<file path="config.mk">
export PLATFORM = asap7
export DESIGN_NAME = timer_sched
export DESIGN_NICKNAME = d
export VERILOG_FILES = /design/src/rtl/timer_sched_pkg.sv /design/src/rtl/timer_sched_scan.sv /design/src/rtl/timer_sched.sv
export SDC_FILE = /design/constraint.sdc
export NUM_CORES = 1
export LEC_CHECK = 0
export ABC_AREA = 0
export BUFFER_PORTS_ARGS = -buffer_cell BUFx2_ASAP7_75t_R
export CAP_MARGIN = 20
export CORE_AREA = 1 1 22.5 22.7
export CORNER = WC
export CTS_BUF_LIST = BUFx8_ASAP7_75t_R
export CTS_CLUSTER_DIAMETER = 40
export DETAILED_ROUTE_END_ITERATION = 10
export DIE_AREA = 0 0 23.5 23.7
export PLACE_DENSITY = 0.92
export SKIP_LAST_GASP = 1
export SLEW_MARGIN = 10
export SYNTH_ARGS = -nofsm -noshare
export SYNTH_HDL_FRONTEND = slang
export SYNTH_HIERARCHICAL = 1
export SYNTH_MINIMUM_KEEP_SIZE = 0
export SYNTH_SLANG_ARGS = --single-unit
</file>
<file path="constraint.sdc">
# times in ps, capacitances in fF
create_clock -name wb_clk -period 3750 [get_ports wb_clk]
set_input_delay 562.5 -clock wb_clk [delete_from_list [all_inputs] [get_ports wb_clk]]
set_output_delay 562.5 -clock wb_clk [all_outputs]
set_load 0.5 [all_outputs]
</file>
<file path="src/rtl/timer_sched_pkg.sv">
// timer_sched_pkg: register map, CTRL bit positions and shared helpers for
// the multi-channel deadline scheduler (timer_sched).
package timer_sched_pkg;

  // Per-channel register word offsets, selected by adr[3:2]
  localparam logic [1:0] REG_DL_LO  = 2'd0;
  localparam logic [1:0] REG_DL_HI  = 2'd1;
  localparam logic [1:0] REG_PERIOD = 2'd2;
  localparam logic [1:0] REG_CTRL   = 2'd3;

  // Global register word offsets, selected by adr[6:2] when adr[7]=1
  localparam logic [4:0] G_STATUS = 5'd0;
  localparam logic [4:0] G_SCAN   = 5'd1;

  // CTRL register bit positions
  localparam int CTRL_ARM = 0;
  localparam int CTRL_IE  = 1;

  typedef logic [63:0] deadline_t;

  // Width of the channel index; a single channel still needs one bit
  function automatic int idx_width(input int n);
    return (n > 1) ? $clog2(n) : 1;
  endfunction

endpackage

</file>
<file path="src/rtl/timer_sched_scan.sv">
// timer_sched_scan: round-robin channel pointer and the single shared 64-bit
// deadline comparator. With TIMER_SCHED_PERIODIC_EN defined it also forms
// the reload value (old deadline + period) for the channel under test.
module timer_sched_scan
  import timer_sched_pkg::*;
#(
  parameter int NCH  = 4,
  parameter int IDXW = idx_width(NCH)
) (
  input  logic            wb_clk,
  input  logic            wb_rst,
  input  logic [63:0]     mtime,
  input  deadline_t       deadline [NCH],
  input  logic [NCH-1:0]  armed,
`ifdef TIMER_SCHED_PERIODIC_EN
  input  logic [31:0]     period [NCH],
  output logic            reload_en,
  output deadline_t       reload,
`endif
  output logic [IDXW-1:0] idx,
  output logic            hit,
  output logic [IDXW-1:0] hit_idx
);

  localparam logic [IDXW-1:0] LAST_IDX = IDXW'(NCH - 1);

  // Advance the scan pointer every cycle, wrapping after the last channel
  always_ff @(posedge wb_clk or posedge wb_rst) begin
    if (wb_rst) begin
      idx <= '0;
    end else if (idx == LAST_IDX) begin
      idx <= '0;
    end else begin
      idx <= idx + IDXW'(1);
    end
  end

  // Shared unsigned comparator against the channel currently pointed at
  always_comb begin
    hit = armed[idx] && (mtime >= deadline[idx]);
  end

  assign hit_idx = idx;

`ifdef TIMER_SCHED_PERIODIC_EN
  // Reload from the old deadline (not mtime) so periodic channels never drift
  always_comb begin
    reload_en = (period[idx] != 32'd0);
    reload    = deadline[idx] + {32'b0, period[idx]};
  end
`endif

endmodule

</file>
<file path="src/rtl/timer_sched.sv">
// timer_sched: NCH-channel deadline scheduler on top of the 64-bit mtime
// counter. Bus decode, per-channel deadline/ctrl registers, pending flags
// and registered interrupt outputs. The comparator lives in timer_sched_scan.
// Optional feature macro: TIMER_SCHED_PERIODIC_EN (periodic auto-reload via
// the PERIOD register; when undefined every channel is one-shot).
module timer_sched
  import timer_sched_pkg::*;
#(
  parameter int NCH = 4
) (
  input  logic           wb_clk,
  input  logic           wb_rst,
  input  logic [63:0]    mtime,
  input  logic [31:0]    wb_dbus_dat,
  input  logic [31:0]    wb_dbus_adr,
  input  logic           wb_dbus_we,
  input  logic           cyc,
  output logic [31:0]    rdt,
  output logic           irq,
  output logic [NCH-1:0] ch_irq
);

  localparam int IDXW = idx_width(NCH);

  deadline_t       deadline [NCH];
  logic [31:0]     temp_lo;
  logic [NCH-1:0]  armed;
  logic [NCH-1:0]  ie;
  logic [NCH-1:0]  pending;

`ifdef TIMER_SCHED_PERIODIC_EN
  logic [31:0]     period [NCH];
  logic            reload_en;
  deadline_t       reload;
  logic [NCH-1:0]  per_wr;
`endif

  logic [IDXW-1:0] idx;
  logic [IDXW-1:0] hit_idx;
  logic            hit;

  // Address fields; only adr[7:2] take part in decode
  logic [2:0]      ch;
  logic [1:0]      word;
  logic [4:0]      gword;
  logic            glob;
  logic            ch_ok;
  logic            bus_wr;
  logic            bus_rd;
  logic            unused_adr;

  assign ch         = wb_dbus_adr[6:4];
  assign word       = wb_dbus_adr[3:2];
  assign gword      = wb_dbus_adr[6:2];
  assign glob       = wb_dbus_adr[7];
  assign ch_ok      = ({1'b0, ch} < 4'(NCH));
  assign bus_wr     = cyc & wb_dbus_we;
  assign bus_rd     = cyc & ~wb_dbus_we;
  assign unused_adr = ^{wb_dbus_adr[31:8], wb_dbus_adr[1:0]};

  logic            lo_wr;
  logic            w1c_wr;
  logic [NCH-1:0]  dlhi_wr;
  logic [NCH-1:0]  ctrl_wr;
  logic [NCH-1:0]  take_hit;

  assign lo_wr  = bus_wr && !glob && ch_ok && (word == REG_DL_LO);
  assign w1c_wr = bus_wr && glob && (gword == G_STATUS);

  timer_sched_scan #(
    .NCH  (NCH),
    .IDXW (IDXW)
  ) u_scan (
    .wb_clk    (wb_clk),
    .wb_rst    (wb_rst),
    .mtime     (mtime),
    .deadline  (deadline),
    .armed     (armed),
`ifdef TIMER_SCHED_PERIODIC_EN
    .period    (period),
    .reload_en (reload_en),
    .reload    (reload),
`endif
    .idx       (idx),
    .hit       (hit),
    .hit_idx   (hit_idx)
  );

  // Per-channel write strobes; a DL_HI or CTRL write to the scanned channel
  // discards that cycle's hit so software always sees its own update
  always_comb begin
    dlhi_wr  = '0;
    ctrl_wr  = '0;
    take_hit = '0;
`ifdef TIMER_SCHED_PERIODIC_EN
    per_wr   = '0;
`endif
    for (int i = 0; i < NCH; i++) begin
      if (bus_wr && !glob && (ch == 3'(i))) begin
        dlhi_wr[i] = (word == REG_DL_HI);
        ctrl_wr[i] = (word == REG_CTRL);
`ifdef TIMER_SCHED_PERIODIC_EN
        per_wr[i]  = (word == REG_PERIOD);
`endif
      end
      take_hit[i] = hit && (hit_idx == IDXW'(i)) && !dlhi_wr[i] && !ctrl_wr[i];
    end
  end

  // Deadline, arm/enable and pending state; a hit beats a same-cycle W1C
  always_ff @(posedge wb_clk or posedge wb_rst) begin
    if (wb_rst) begin
      for (int i = 0; i < NCH; i++) begin
        deadline[i] <= '0;
      end
      temp_lo <= '0;
      armed   <= '0;
      ie      <= '0;
      pending <= '0;
    end else begin
      if (lo_wr) begin
        temp_lo <= wb_dbus_dat;
      end
      for (int i = 0; i < NCH; i++) begin
        if (dlhi_wr[i]) begin
          deadline[i] <= {wb_dbus_dat, temp_lo};
        end
        if (ctrl_wr[i]) begin
          armed[i] <= wb_dbus_dat[CTRL_ARM];
          ie[i]    <= wb_dbus_dat[CTRL_IE];
        end
        if (take_hit[i]) begin
          pending[i] <= 1'b1;
`ifdef TIMER_SCHED_PERIODIC_EN
          if (reload_en) begin
            deadline[i] <= reload;
          end else begin
            armed[i] <= 1'b0;
          end
`else
          armed[i] <= 1'b0;
`endif
        end else if (w1c_wr && wb_dbus_dat[i]) begin
          pending[i] <= 1'b0;
        end
      end
    end
  end

`ifdef TIMER_SCHED_PERIODIC_EN
  // Period registers, written only through the channel's PERIOD word
  always_ff @(posedge wb_clk or posedge wb_rst) begin
    if (wb_rst) begin
      for (int i = 0; i < NCH; i++) begin
        period[i] <= '0;
      end
    end else begin
      for (int i = 0; i < NCH; i++) begin
        if (per_wr[i]) begin
          period[i] <= wb_dbus_dat;
        end
      end
    end
  end
`endif

  // Registered interrupts, one cycle behind the pending flags
  always_ff @(posedge wb_clk or posedge wb_rst) begin
    if (wb_rst) begin
      ch_irq <= '0;
      irq    <= 1'b0;
    end else begin
      ch_irq <= pending & ie;
      irq    <= |(pending & ie);
    end
  end

  // Read mux; zero whenever the access is not a read or hits nothing mapped
  always_comb begin
    rdt = '0;
    if (bus_rd) begin
      if (glob) begin
        if (gword == G_STATUS) begin
          rdt[NCH-1:0] = pending;
        end else if (gword == G_SCAN) begin
          rdt[IDXW-1:0] = idx;
        end
      end else begin
        for (int i = 0; i < NCH; i++) begin
          if (ch == 3'(i)) begin
            case (word)
              REG_DL_LO: rdt = deadline[i][31:0];
              REG_DL_HI: rdt = deadline[i][63:32];
`ifdef TIMER_SCHED_PERIODIC_EN
              REG_PERIOD: rdt = period[i];
`endif
              REG_CTRL: begin
                rdt[CTRL_ARM] = armed[i];
                rdt[CTRL_IE]  = ie[i];
              end
              default: rdt = '0;
            endcase
          end
        end
      end
    end
  end

endmodule
</file>
== Word-level counts from Yosys, hierarchy flattened ==
Index checks and enable logic that the tools add are counted.

* Register bits after elaboration: 307
* Bits in latches: 0
* RAM bits: 0
* Bits in read-only memories: 0
* Bits of input ports: 132
* Output and inout port bits: 37
* Word-level logic and storage cells: 137
* Memories kept: 0

* $add $sub $neg: 1
* Multipliers: 0
* Divide/modulo/power cells: 0
* Magnitude comparators: 4
* Eq/ne operators: 9
* Shift operators: 0
* Mux-type cells: 50
* Bitwise operators: 5
* Reductions and logical operators: 48

{| class="wikitable"
|+ Operators by type and width
! operator !! count
|-
| 30-bit one-hot mux with 3 select lines || 3
|-
| 32-bit 2-to-1 mux || 7
|-
| 64-bit binary-select mux with 2-bit select || 1
|-
| 64-bit 2-to-1 mux || 2
|-
| 64-bit >= comparator || 1
|-
| 30-bit one-hot mux with 2 select lines || 1
|-
| 28-bit 2-to-1 mux || 1
|-
| 1-bit logical AND || 26
|-
| 1-bit 2-to-1 mux || 25
|-
| 2-bit one-hot mux with 3 select lines || 4
|-
| 2-bit nonzero test || 8
|-
| 1-bit zero test || 9
|-
| 2-bit 2-to-1 mux || 4
|-
| 2-bit equality test, second input constant || 3
|-
| 3-bit by 2-bit equality test with 1-bit output, second input constant || 2
|-
| 5-bit by 1-bit equality test with 1-bit output, second input constant || 1
|-
| 5-bit zero test || 1
|-
| 4-bit bitwise AND || 1
|-
| 2-bit by 1-bit equality test with 1-bit output, second input constant || 2
|-
| 2-bit zero test || 2
|-
| 4-bit 2-to-1 mux || 1
|-
| 4-bit OR reduction || 1
|-
| 3-bit by 1-bit equality test with 1-bit output, second input constant || 1
|-
| 3-bit >= comparator, second input constant || 1
|-
| 8 further kinds || 9
|}

== Longest topological paths before layout ==
Gate-level depths: netlist (run 1).

* Depth in word-level cells: 13
* Mapped depth: 18

== Hierarchy ==
Netlist (run 1), hierarchy kept.

{| class="wikitable"
|+ Modules (own cells, without submodules)
! module !! instances !! cells each !! area each (um^2) !! seq. area each (um^2)
|-
| timer_sched || 1 || 1653 || 231.078 || 115.619
|-
| timer_sched_scan || 1 || 658 || 64.298 || 0.758
|}

== Worst setup path before layout (run 1) ==
OpenSTA, ideal clock, no wires.

* Kind: input to output
* From: input wb_dbus_adr[3]
* To: output rdt[0]
* Data arrival time: 865.1 ps
* Required time: 3187.5 ps
* Slack: 2322.4 ps
* Cell stages on the path: 7
* Buffers on the path: 2
* Path through: BUFx4f -> OR5x1 -> INVx2 -> BUFx3 -> AO32x1 -> AND4x1 -> AO211x2

* Longest elaborated chain between the ends: 10

{| class="wikitable"
|+ Ends and longest elaborated chain
! what !! line !! RTL
|-
| start: declaration || timer_sched.sv:15 || <nowiki>input logic [31:0] wb_dbus_adr,</nowiki>
|-
| 2-bit equality test (tied with other cells) || timer_sched.sv:191 || <nowiki>case (word)</nowiki>
|-
| 2-bit one-hot mux with 3 select lines || timer_sched.sv:191 ||
|-
| 32-bit 2-to-1 mux || timer_sched.sv:190 || <nowiki>if (ch == 3'(i)) begin</nowiki>
|-
| 32-bit 2-to-1 mux || timer_sched.sv:182 || <nowiki>if (glob) begin</nowiki>
|-
| 32-bit 2-to-1 mux || timer_sched.sv:181 || <nowiki>if (bus_rd) begin</nowiki>
|-
| 32-bit 2-to-1 mux (3 in a row) || timer_sched.sv:190 ||
|-
| 4-bit 2-to-1 mux (*) || timer_sched.sv:182 ||
|-
| 32-bit 2-to-1 mux (*) || timer_sched.sv:181 ||
|-
| end: declaration || timer_sched.sv:18 || <nowiki>output logic [31:0] rdt,</nowiki>
|}

Every way passes the cells marked *; elsewhere a longest branch is shown, timed or not. The select of a mux whose other input is x is not followed.

== Final worst setup path (run 1) ==
* From: input wb_dbus_adr[2]
* To: output rdt[2]

* Longest elaborated chain between the ends: 13

{| class="wikitable"
|+ Ends and longest elaborated chain
! what !! line
|-
| 2-bit by 1-bit equality test with 1-bit output / 2-bit zero test (equally long branches) || timer_sched.sv:191
|-
| 30-bit one-hot mux with 2 select lines || timer_sched.sv:191
|-
| 32-bit 2-to-1 mux || timer_sched.sv:190
|-
| 32-bit 2-to-1 mux || timer_sched.sv:182
|-
| 32-bit 2-to-1 mux || timer_sched.sv:181
|-
| 30-bit one-hot mux with 3 select lines || timer_sched.sv:191
|-
| 32-bit 2-to-1 mux || timer_sched.sv:190
|-
| 30-bit one-hot mux with 3 select lines || timer_sched.sv:191
|-
| 32-bit 2-to-1 mux || timer_sched.sv:190
|-
| 30-bit one-hot mux with 3 select lines || timer_sched.sv:191
|-
| 32-bit 2-to-1 mux || timer_sched.sv:190
|-
| 4-bit 2-to-1 mux (*) || timer_sched.sv:182
|-
| 32-bit 2-to-1 mux (*) || timer_sched.sv:181
|}

Marked as above.

==> results of run 1 <==
==> power breakdown <==
| group | internal [W] | switching [W] |
|---|---|---|
| Combinational | 0.0000265 | 0.0000253 |
| Sequential | 0.0000731 | 0.00000843 |
| Clock | 0.0000353 | 0.0000279 |
| Total | 0.000135 | 0.0000616 |
==> cell families after synthesis <==
family          share of synthesized area, %
buf+inv                                 10.6
xor+xnor                                1.74
fa+ha+maj                               1.11
other cells                           0.0296
compound gates                          26.3
simple gates                            20.8
flops                                   39.4
==> flip-flops by register name (all words and copies together), names as in the netlist <==
name            flops
irq                 1
temp_lo            32
ch_irq              4
u_scan/hit_idx      2
ie                  4
pending             4
deadline          256
armed               4
==> Yosys cell counts, types with 4 or more instances <==
library cell,count,share of area (%)
AO211x2,4,0.32
MAJx2,25,1.1
INVx1,373,5.5
AO21x1,102,3.0
XOR2x2,25,1.4
AND5x1,12,0.47
OR5x1,6,0.24
AO32x1,51,2.0
OR2x2,51,1.5
INVx2,4,0.079
NAND2x1,356,11
AOI211x1,10,0.59
OR3x1,109,3.2
BUFx6f,14,0.69
OA21x2,330,11
OR4x1,11,0.38
AO22x1,6,0.27
OA22x2,4,0.20
BUFx3,47,1.4
BUFx4f,6,0.24
OAI21x1,42,1.7
XNOR2x2,7,0.38
BUFx2,98,2.4
OA211x2,119,4.7
AND2x2,63,1.9
AOI21x1,7,0.28
AND3x1,12,0.36
AND4x1,16,0.55
NOR2x1,43,1.3
OAI22x1,33,1.6
DFFASRHQNx1,307,39
==> stage by stage <==
stage                     util [%]  area, µm²  setup slack, ps  total power [W]
after floorplan                  -        309             1700         0.000129
after global placement        67.4        312             1964         0.000135
after detailed placement      67.4        312             1960         0.000136
after CTS                     69.5        322             1961         0.000198
after global routing          69.6        322             1935         0.000204
final                         69.6        322             1940         0.000200
==> per-layer routing <==
layer / share of wire, % / track usage [%]
M2: 27 / 34.9
M3: 50 / 33.4
M4: 19 / 4.68
M5: 3.9 / 3.97
M6: 0.067 / 0
M7: 0 / 0
==> cell type report <==
| type | instances | area, µm² |
|---|---|---|
| Timing Repair Buffer | 174 | 13.8 |
| Inverter | 379 | 16.8 |
| Tap cell | 160 | 4.67 |
| Sequential cell | 307 | 116 |
| Multi-Input combinational cell | 1456 | 148 |
| Clock inverter | 18 | 0.919 |
| Clock buffer | 49 | 8.57 |
| Tie cell | 307 | 13.4 |
| Fill cell | 2197 | 141 |
==> final timing paths <==
| kind | startpoint | cells past startpoint | endpoint | slack [ps] |
|---|---|---|---|---|
| max in group asynchronous | wb_rst | 4 | deadline[217]$_DFFE_PP0P_ | 2842 |
| hold reg to reg | pending[2]$_DFFE_PP0P_ | 1 | ch_irq[2]$_DFF_PP0_ | 99 |
| min in group asynchronous | wb_rst | 2 | u_scan/hit_idx[0]$_DFF_PP0_ | 453 |
| setup reg to reg | u_scan/hit_idx[1]$_DFF_PP0_ | 16 | armed[1]$_DFFE_PP0P_ | 2612 |
| hold / removal | pending[2]$_DFFE_PP0P_ | 1 | ch_irq[2]$_DFF_PP0_ | 99 |
| setup / recovery | wb_dbus_adr[2] | 8 | rdt[2] | 1940 |
==> results.txt, run 1 <==
Post-CTS Setup Inserts - 0
Prevailing post-synth register cell - DFFASRHQNx1
Ys Warns - 33
DR WL M3 - 3.72 mm
Crit-path slowest cell - BUFx5
Worst hold slack - 98.5 ps
Post-Syn Area - 295 µm²
Relative slew slack - 14.4%
Cells after Synth - 2,311
Sequential area share after synthesis - 39.4%
DP HPWL - 4.75 mm
Post-layout nets - 2,796
Kind of critical path - primary input to output port
CTS resizes - 0
Worst path max stage delay - 132 ps
Die Area - 557 µm²
Max Clk Rate - 553 MHz
TNS Setup - 0 ps
Clock buffer depth - 3
Routed length per placed instance - 2.61 µm
Vias/cell - 8.10
Clock sinks - 307
First-pass GRT wire length - 11.2 mm
DRC - 0
Via count - 23,100
TritonRoute pass-1 iters - 4
Crit. End Element - output port
P per Cell Area - 620 nW/µm²
Syn avg cell area - 0.128 µm²
Clk Latency, worst-skew pair - 121 ps
VDD IR-drop max - 0.416 mV
Largest net degree at the start of global routing - 89
Max-slew violation count - 0
Inserted Diodes - 0
Most frequent cells in the layout - INVx1, NAND2x1, OA21x2, DFFASRHQNx1, TIEHIx1
Arrival time of the worst setup path - 1247 ps
Max Cap Viol - 0
RSZ-0062 raised after global routing - false
Setup Viol. Count Final - 0
Initial DRC count - 646
Fraction of layout cells with a size suffix above 1 - 32.4%
Async S/R FF share, synth - 100%
Worst Path Max Fanout - 51
FF+latch count, synth - 307
Clock Skew - 7.64 ps
Req. time, crit path - 3188 ps
Width of the die - 23.5 µm
H-tree depth - 2
Initial Utilization - 63.8%
Status - finished clean
Critical path cell sequence - BUFx3 > BUFx5 > OR5x1 > INVx2 > AO32x1 > OR4x1 > AO21x1 > BUFx2
I/O Buffers - 142
CTS tree - built
Class of the worst hold path - flip-flop to flip-flop
Num CTS Buffers - 39
LEAKAGE - 3340 nW
Post-synth cell types - 45
Tmin final - 1810 ps
Placeable Area - 463 µm²
Routed wl M4 - 1.41 mm
Crit-path leading delay family - buffers and inverters
Most common cell after layout, fill and taps aside - INVx1
Hold_buf cts - 0
Clock-pin transition on the worst setup and hold timing paths - 22 ps
All-Layer GR Usage - 15.7%
Vias in the first global route - 21,000
Number of core rows - 80
Total Wirelength - 7.43 mm
Startpoint types - primary input
Buf+Inv Stages, Crit Path - 4
Root buf cell - BUFx8
Wl on M2 - 2.00 mm
Non-filler cells, final - 2,850
Period utilisation layout - 48.3%
Area grow syn2layout - 9.10%
RD Place Congestion - 0.603
Worst-Margin Slew - 274 ps
I/O pin cnt - 169
Fin. Hold Viols - 0
Final ANT Viol Nets - 0
# placed instances - 2,781
Die Span Y - 23.7 µm
Gr ovfl total - 0
Note: power is estimated with default switching activity, not from simulation.
==> run 2: changes to the inputs <==
ABC_AREA = 1   (was 0)
CORE_AREA = 1 1 24 24.2   (was 1 1 22.5 22.7)
DIE_AREA = 0 0 25 25.2   (was 0 0 23.5 23.7)
PLACE_DENSITY = 0.9   (was 0.92)
clock period = 1876 ps   (was 3750 ps; I/O delays follow)
==> run 2 against run 1 <==
  * Clock power grew 110%
  * First-iteration DRC count decreased by 11%
  * Area after synthesis is 12% higher
  * Critical endpoint is now rdt[10]
  * Register-to-register slack worse by 1700 ps
  * Flip-flop and latch count unchanged
  * Wire length up 4.2%
  * Synthesized cell count increased by 16%
  * Clock skew up 1.3 ps
  * Total power is 120% higher
  * Count of clock-buffer cells in the layout up 5
  * Critical path depth is 2 higher
==> results.txt, run 2 <==
Syn avg cell area - 0.123 µm² (was 0.128 µm²)
RSZ-0062 raised after global routing - false (unchanged)
FF/Latch Area - 116 µm² (unchanged)
VDD IR-drop max - 0.512 mV (was 0.416 mV)
Crit-path slowest cell - BUFx2 (was BUFx5)
Startpoint types - primary input (unchanged)
Clock share of power - 30.3% (was 31.7%)
All-Layer GR Usage - 14.9% (was 15.7%)
Vias/cell - 7.47 (was 8.10)
I/O Buffers - 142 (unchanged)
LEAKAGE - 3570 nW (was 3340 nW)
Req. time, crit path - 1595 ps (was 3188 ps)
Die Span Y - 25.2 µm (was 23.7 µm)
Worst-Margin Slew - 282 ps (was 274 ps)
Top-count cell post-synth - NOR2x1 (was INVx1)
First-pass GRT wire length - 11.9 mm (was 11.2 mm)
Top post-synthesis cells by area - DFFASRHQNx1, NOR2x1, AO21x1 (was DFFASRHQNx1, OA21x2, NAND2x1)
Fill cell count - 2,611 (was 2,197)
Internal cell power - 0.000290 W (was 0.000135 W)
Non-filler cells, final - 3,248 (was 2,850)
Cells after Synth - 2,683 (was 2,311)
RD Place Congestion - 0.582 (was 0.603)
Total Wirelength - 7.74 mm (was 7.43 mm)
Final ANT Viol Nets - 0 (unchanged)
Top cells by count, synth - NOR2x1, INVx1, DFFASRHQNx1 (was INVx1, NAND2x1, OA21x2)
Initial Utilization - 62.6% (was 63.8%)
Power Total - 0.000437 W (was 0.000200 W)
Part of the power in registers - 40.7% (was 41.2%)
Largest area contributor in the netlist - DFFASRHQNx1 (unchanged)
TritonRoute pass-1 iters - 4 (unchanged)
Async S/R FF share, synth - 100% (unchanged)
Fin. Hold Viols - 0 (unchanged)
Root buf cell - BUFx8 (unchanged)
Clock buffer depth - 3 (unchanged)
Width of the die - 25 µm (was 23.5 µm)
P per Cell Area - 1230 nW/µm² (was 620 nW/µm²)
Class of the worst hold path - flip-flop to flip-flop (unchanged)
Initial DRC count - 576 (was 646)
Largest net degree at the start of global routing - 82 (was 89)
CTS tree - built (unchanged)
# placed instances - 3,182 (was 2,781)
Worst path max stage delay - 125 ps (was 132 ps)
Number of core rows - 85 (was 80)
Routed wl M4 - 1.28 mm (was 1.41 mm)
Max Cap Viol - 0 (unchanged)
Clk Latency, worst-skew pair - 124 ps (was 121 ps)
Combinational Power Share - 29.1% (was 27.1%)
Routed length per placed instance - 2.38 µm (was 2.61 µm)
Most frequent cells in the layout - NOR2x1, INVx1, DFFASRHQNx1, TIEHIx1, AO21x1 (was INVx1, NAND2x1, OA21x2, DFFASRHQNx1, TIEHIx1)
Wl on M2 - 2.20 mm (was 2.00 mm)
Final Instance Area - 356 µm² (was 322 µm²)
Max-slew violation count - 0 (unchanged)
Psw - 0.000144 W (was 0.0000616 W)
Post-Syn Area - 330 µm² (was 295 µm²)
Ys Warns - 33 (unchanged)
CTS resizes - 0 (unchanged)
Multi-input logic area - 175 µm² (was 148 µm²)
Worst hold slack - 84.3 ps (was 98.5 ps)
Via count - 24,300 (was 23,100)
Reg with most FFs - deadline (unchanged)
Max Clk Rate - 756 MHz
Prevailing post-synth register cell - DFFASRHQNx1 (unchanged)
Switching share of power - 32.8% (was 30.8%)
Post-layout nets - 3,186 (was 2,796)
Most used cell, CP - BUFx2
Largest registers - deadline x256, temp_lo x32 (unchanged)
Hold_buf cts - 0 (unchanged)
Most common cell after layout, fill and taps aside - NOR2x1 (was INVx1)
Setup Viol. Count Final - 0 (unchanged)
Period utilisation layout - 70.5%
Clock-pin transition on the worst setup and hold timing paths - 20 ps (was 22 ps)
Clock sinks - 307 (unchanged)
Num CTS Buffers - 40 (was 39)
Kind of critical path - primary input to output port (unchanged)
FF+latch count, synth - 307 (unchanged)
Clock Skew - 8.95 ps (was 7.64 ps)
TNS Setup - 0 ps (unchanged)
Post-synth cell types - 38 (was 45)
Post-synth top area share - 35.3% (was 39.4%)
Top sig layer - M7 (was M6)
Vias in the first global route - 22,700 (was 21,000)
I/O pin cnt - 169 (unchanged)
Crit. End Element - output port (unchanged)
Placeable Area - 527 µm² (was 463 µm²)
H-tree depth - 2 (unchanged)
Cell Area, Placed - 346 µm² (was 312 µm²)
Arrival time of the worst setup path - 1041 ps (was 1247 ps)
Sequential area share after synthesis - 35.3% (was 39.4%)
Critical path cell sequence - BUFx2 > INVx3 > NAND2x2 > BUFx5 > NOR2x2 > BUFx2 > AND2x2 > NOR3x1 > AOI21x1 > BUFx2 (was BUFx3 > BUFx5 > OR5x1 > INVx2 > AO32x1 > OR4x1 > AO21x1 > BUFx2)
DR WL M3 - 4.01 mm (was 3.72 mm)
Status - finished clean (unchanged)
Worst Path Max Fanout - 37 (was 51)
Gr ovfl total - 0 (unchanged)
Die Area - 630 µm² (was 557 µm²)
Area grow syn2layout - 7.93% (was 9.10%)
DRC - 0 (unchanged)
Post-CTS Setup Inserts - 0 (unchanged)
Inserted Diodes - 0 (unchanged)
Fraction of layout cells with a size suffix above 1 - 14.1% (was 32.4%)
Max FFs per register - 256 (unchanged)
DP HPWL - 5.15 mm (was 4.75 mm)
Tmin final - 1323 ps
Relative slew slack - 11.8% (was 14.4%)
## run 2: final timing paths
path | startpoint | cells past startpoint | slack [ps] | endpoint
worst min-delay path | ie[0]$_DFFE_PP0P_ | 1 | 84 | ch_irq[0]$_DFF_PP0_
max in group asynchronous | wb_rst | 4 | 1266 | deadline[184]$_DFFE_PP0P_
worst max-delay path | wb_dbus_adr[3] | 10 | 553 | rdt[10]
min in group asynchronous | wb_rst | 2 | 169 | u_scan/hit_idx[0]$_DFF_PP0_
worst min register to register | ie[0]$_DFFE_PP0P_ | 1 | 84 | ch_irq[0]$_DFF_PP0_
worst max register to register | u_scan/hit_idx[0]$_DFF_PP0_ | 18 | 919 | pending[1]$_DFFE_PP0P_
## run 2: logic make-up (layout without fill, tap and decap cells)
kind of cell               Yosys count  in the layout  synth area share, %
and+or+nand+nor                    916            916                 25.8
DFF                                307            307                 35.3
other                                2            307               0.0265
AOI/OAI and AO/OA                  766            766                 25.1
adders and majority gates            3              3                0.119
xor gates and xnor gates            46             46                 2.26
buffers and inverters              643            733                 11.5
## run 2: cell type report
type,instances,share of cell area [%]
clock buffers,54,2.66
clock inverters,12,0.180
inverters,490,6.10
multi-input cells,1731,49.3
flip-flops and latches,307,32.7
well taps,170,1.39
tie cells,307,3.78
repair buffers,177,3.88
## run 2: power by group through the flow
stage / Clock (W) / Combinational, W / Sequential, W
2_1_floorplan: 0 / 0.000109 / 0.000181
3_3_place_gp: 0 / 0.000122 / 0.000180
3_5_place_dp: 0 / 0.000125 / 0.000180
4_1_cts: 0.000132 / 0.000126 / 0.000178
5_1_grt: 0.000138 / 0.000133 / 0.000179
6_report: 0.000132 / 0.000127 / 0.000178
## run 2: per-layer routing
metal,global-route usage (%),up-vias
M1,-,8836
M2,32.7,13100
M3,32.3,2110
M4,3.74,251
M5,3.48,6
M6,0,2
M7,0.106,-
## run 2: metrics by stage
stage | setup WS, ps | utilization (%)
detailed placement | 574 | 65.6
global placement | 589 | 65.6
global route | 544 | 67.5
finish | 553 | 67.5
CTS | 574 | 67.5
floorplan | 107 | -
## run 2: worst max-delay path: cells and delay by family
family / cells / cell delay, ps
compound gates: 1 / 24
simple gates: 4 / 275
buf+inv: 5 / 418
==> run 3: changes to the inputs <==
CORE_AREA = 1 1 25.2 25.4   (was 1 1 24 24.2)
DIE_AREA = 0 0 26.2 26.4   (was 0 0 25 25.2)
PLACE_DENSITY = 0.86   (was 0.9)
clock period = 1096 ps   (was 1876 ps; I/O delays follow)
==> run 3 against run 2 <==
  * Hold slack got worse by 27 ps
  * Cell count rose by 0.92%
  * Register-to-register slack got worse by 750 ps
  * Largest power group unchanged
==> results.txt, run 3 (synthesized netlist as in run 2, its figures left out) <==
Tmin final - 926 ps
Most frequent cells in the layout - NOR2x1, INVx1, DFFASRHQNx1, TIEHIx1, AO21x1 (unchanged)
RSZ-0062 raised after global routing - false (unchanged)
P per Cell Area - 2040 nW/µm² (was 1230 nW/µm²)
Max FFs per register - 256 (unchanged)
Relative slew slack - 12.2% (was 11.8%)
Kind of critical path - flip-flop to flip-flop (was primary input to output port)
Worst R2R Setup Slack - 170 ps (was 919 ps)
Inserted Diodes - 0 (unchanged)
Largest net degree at the start of global routing - 83 (was 82)
TNS Setup - 0 ps (unchanged)
DP HPWL - 5.32 mm (was 5.15 mm)
Number of core rows - 90 (was 85)
Placeable Area - 587 µm² (was 527 µm²)
Final ANT Viol Nets - 0 (unchanged)
Initial Utilization - 56.2% (was 62.6%)
Fraction of layout cells with a size suffix above 1 - 14.3% (was 14.1%)
H-tree depth - 2 (unchanged)
Vias/cell - 7.33 (was 7.47)
Total Wirelength - 7.81 mm (was 7.74 mm)
Reg-to-reg critical path endpoint - pending[3]$_DFFE_PP0P_ (was pending[1]$_DFFE_PP0P_)
Arrival time of the worst setup path - 1012 ps (was 1041 ps)
Num CTS Buffers - 38 (was 40)
LEAKAGE - 3610 nW (was 3570 nW)
Routed wl M4 - 1.25 mm (was 1.28 mm)
All-Layer GR Usage - 13.6% (was 14.9%)
Worst r2r src - u_scan/hit_idx[1]$_DFF_PP0_ (was u_scan/hit_idx[0]$_DFF_PP0_)
Root buf cell - BUFx8 (unchanged)
Setup Viol. Count Final - 0 (unchanged)
Gr ovfl total - 0 (unchanged)
Max Clk Rate - 1080 MHz
DR WL M3 - 4.06 mm (was 4.01 mm)
Initial DRC count - 495 (was 576)
Area grow syn2layout - 8.36% (was 7.93%)
Cell Area, Placed - 347 µm² (was 346 µm²)
I/O pin cnt - 169 (unchanged)
Fin. Hold Viols - 0 (unchanged)
Clock-pin transition on the worst setup and hold timing paths - 23 ps (was 20 ps)
FF-to-FF path depth - 19 (was 18)
Non-filler cells, final - 3,278 (was 3,248)
Clock Skew - 7.49 ps (was 8.95 ps)
Critical Path Source - u_scan/hit_idx[1]$_DFF_PP0_ (was wb_dbus_adr[3])
Most common cell after layout, fill and taps aside - NOR2x1 (unchanged)
Die Span Y - 26.4 µm (was 25.2 µm)
Final Instance Area - 357 µm² (was 356 µm²)
Routed length per placed instance - 2.38 µm (about the same)
CTS tree - built (unchanged)
Crit. End Element - flip-flop (was output port)
Post-CTS Setup Inserts - 0 (unchanged)
Req. time, crit path - 1181 ps (was 1595 ps)
Status - finished clean (unchanged)
# placed instances - 3,207 (was 3,182)
RD Place Congestion - 0.580 (was 0.582)
Via count - 24,000 (was 24,300)
Clock sinks - 307 (unchanged)
VDD IR-drop max - 0.835 mV (was 0.512 mV)
Max-slew violation count - 0 (unchanged)
Largest registers - deadline x256, temp_lo x32 (unchanged)
I/O Buffers - 142 (unchanged)
Hold_buf cts - 0 (unchanged)
Wl on M2 - 2.28 mm (was 2.20 mm)
TritonRoute pass-1 iters - 4 (unchanged)
Clk Latency, worst-skew pair - 121 ps (was 124 ps)
Class of the worst hold path - primary input to async pin (was flip-flop to flip-flop)
Vias in the first global route - 22,700 (about the same)
Startpoint types - flip-flop (was primary input)
Worst-Margin Slew - 281 ps (was 282 ps)
First-pass GRT wire length - 12.0 mm (was 11.9 mm)
Post-layout nets - 3,203 (was 3,186)
DRC - 0 (unchanged)
Width of the die - 26.2 µm (was 25 µm)
CTS resizes - 0 (unchanged)
Worst Path Max Fanout - 62 (was 37)
Die Area - 692 µm² (was 630 µm²)
Period utilisation layout - 84.5%
Reg with most FFs - deadline (unchanged)
Clock buffer depth - 3 (unchanged)
Max Cap Viol - 0 (unchanged)
## run 3: cell count changes in the layout (fill, tap and decap cells not counted), moves of 6 or more
cell,delta
BUFx3,+6
BUFx8,-6
BUFx5,-8
BUFx6f,+9
INVx1,+10
BUFx2,+9
## run 3: critical path: stages (launching register included)
cell	delay, ps
DFFASRHQNx1	108
BUFx6f	116
BUFx3	133
OAI21x1	44
AOI21x1	38
NOR2x1	39
XOR2x2	56
NAND2x1	21
NOR2x2	20
INVx1	17
NOR2x1	20
NAND2x1	25
NOR2x1	27
OAI21x1	21
AOI21x1	23
INVx1	23
OR3x1	49
NOR2x1	28
NAND2x1	26
OAI21x1	17
## run 3: layout make-up
type,count,area (µm²)
Tie cell,307,13.4
Clock buffer,48,8.40
Fill cell,2829,229
Tap cell,180,5.25
Inverter,490,21.7
Clock inverter,19,0.875
Timing Repair Buffer,196,15.7
Multi-Input combinational cell,1731,175
Sequential cell,307,116
## run 3: worst max-delay path by stage
stage | endpoint | slack, ps | depth (start not counted)
after CTS | pending[1]$_DFFE_PP0P_ | 192 | 19
final | pending[3]$_DFFE_PP0P_ | 170 | 19
after detailed placement | pending[1]$_DFFE_PP0P_ | 194 | 19
after global placement | pending[1]$_DFFE_PP0P_ | 208 | 19
after global routing | pending[1]$_DFFE_PP0P_ | 152 | 19
after floorplan | armed[0]$_DFFE_PP0P_ | 201 | 1
## run 3: power breakdown
part           internal [W]  leakage [nW]  switching (W)
clock              0.000118           166      0.0000925
sequential         0.000273           811      0.0000303
combinational     0.0000922          2630       0.000120
## run 3: layer usage
metal | GRT usage [%] | share of wire (%) | vias up
M3 | 29.7 | 52 | 1974
M5 | 2.47 | 2.8 | 4
M7 | 0 | 0 | -
M1 | - | - | 8875
M6 | 0 | 0.038 | 0
M4 | 3.92 | 16 | 230
M2 | 29.9 | 29 | 13000
## run 3: stage by stage
stage               hold WS [ps]  utilization, %  setup WS, ps  power [W]
global placement            90.5            59.2           208   0.000514
floorplan                   73.2               -           201   0.000490
CTS                         53.5            60.8           192   0.000727
finish                      57.2            60.9           170   0.000730
detailed placement          93.0            59.2           194   0.000520
global route                51.3            60.9           152   0.000752
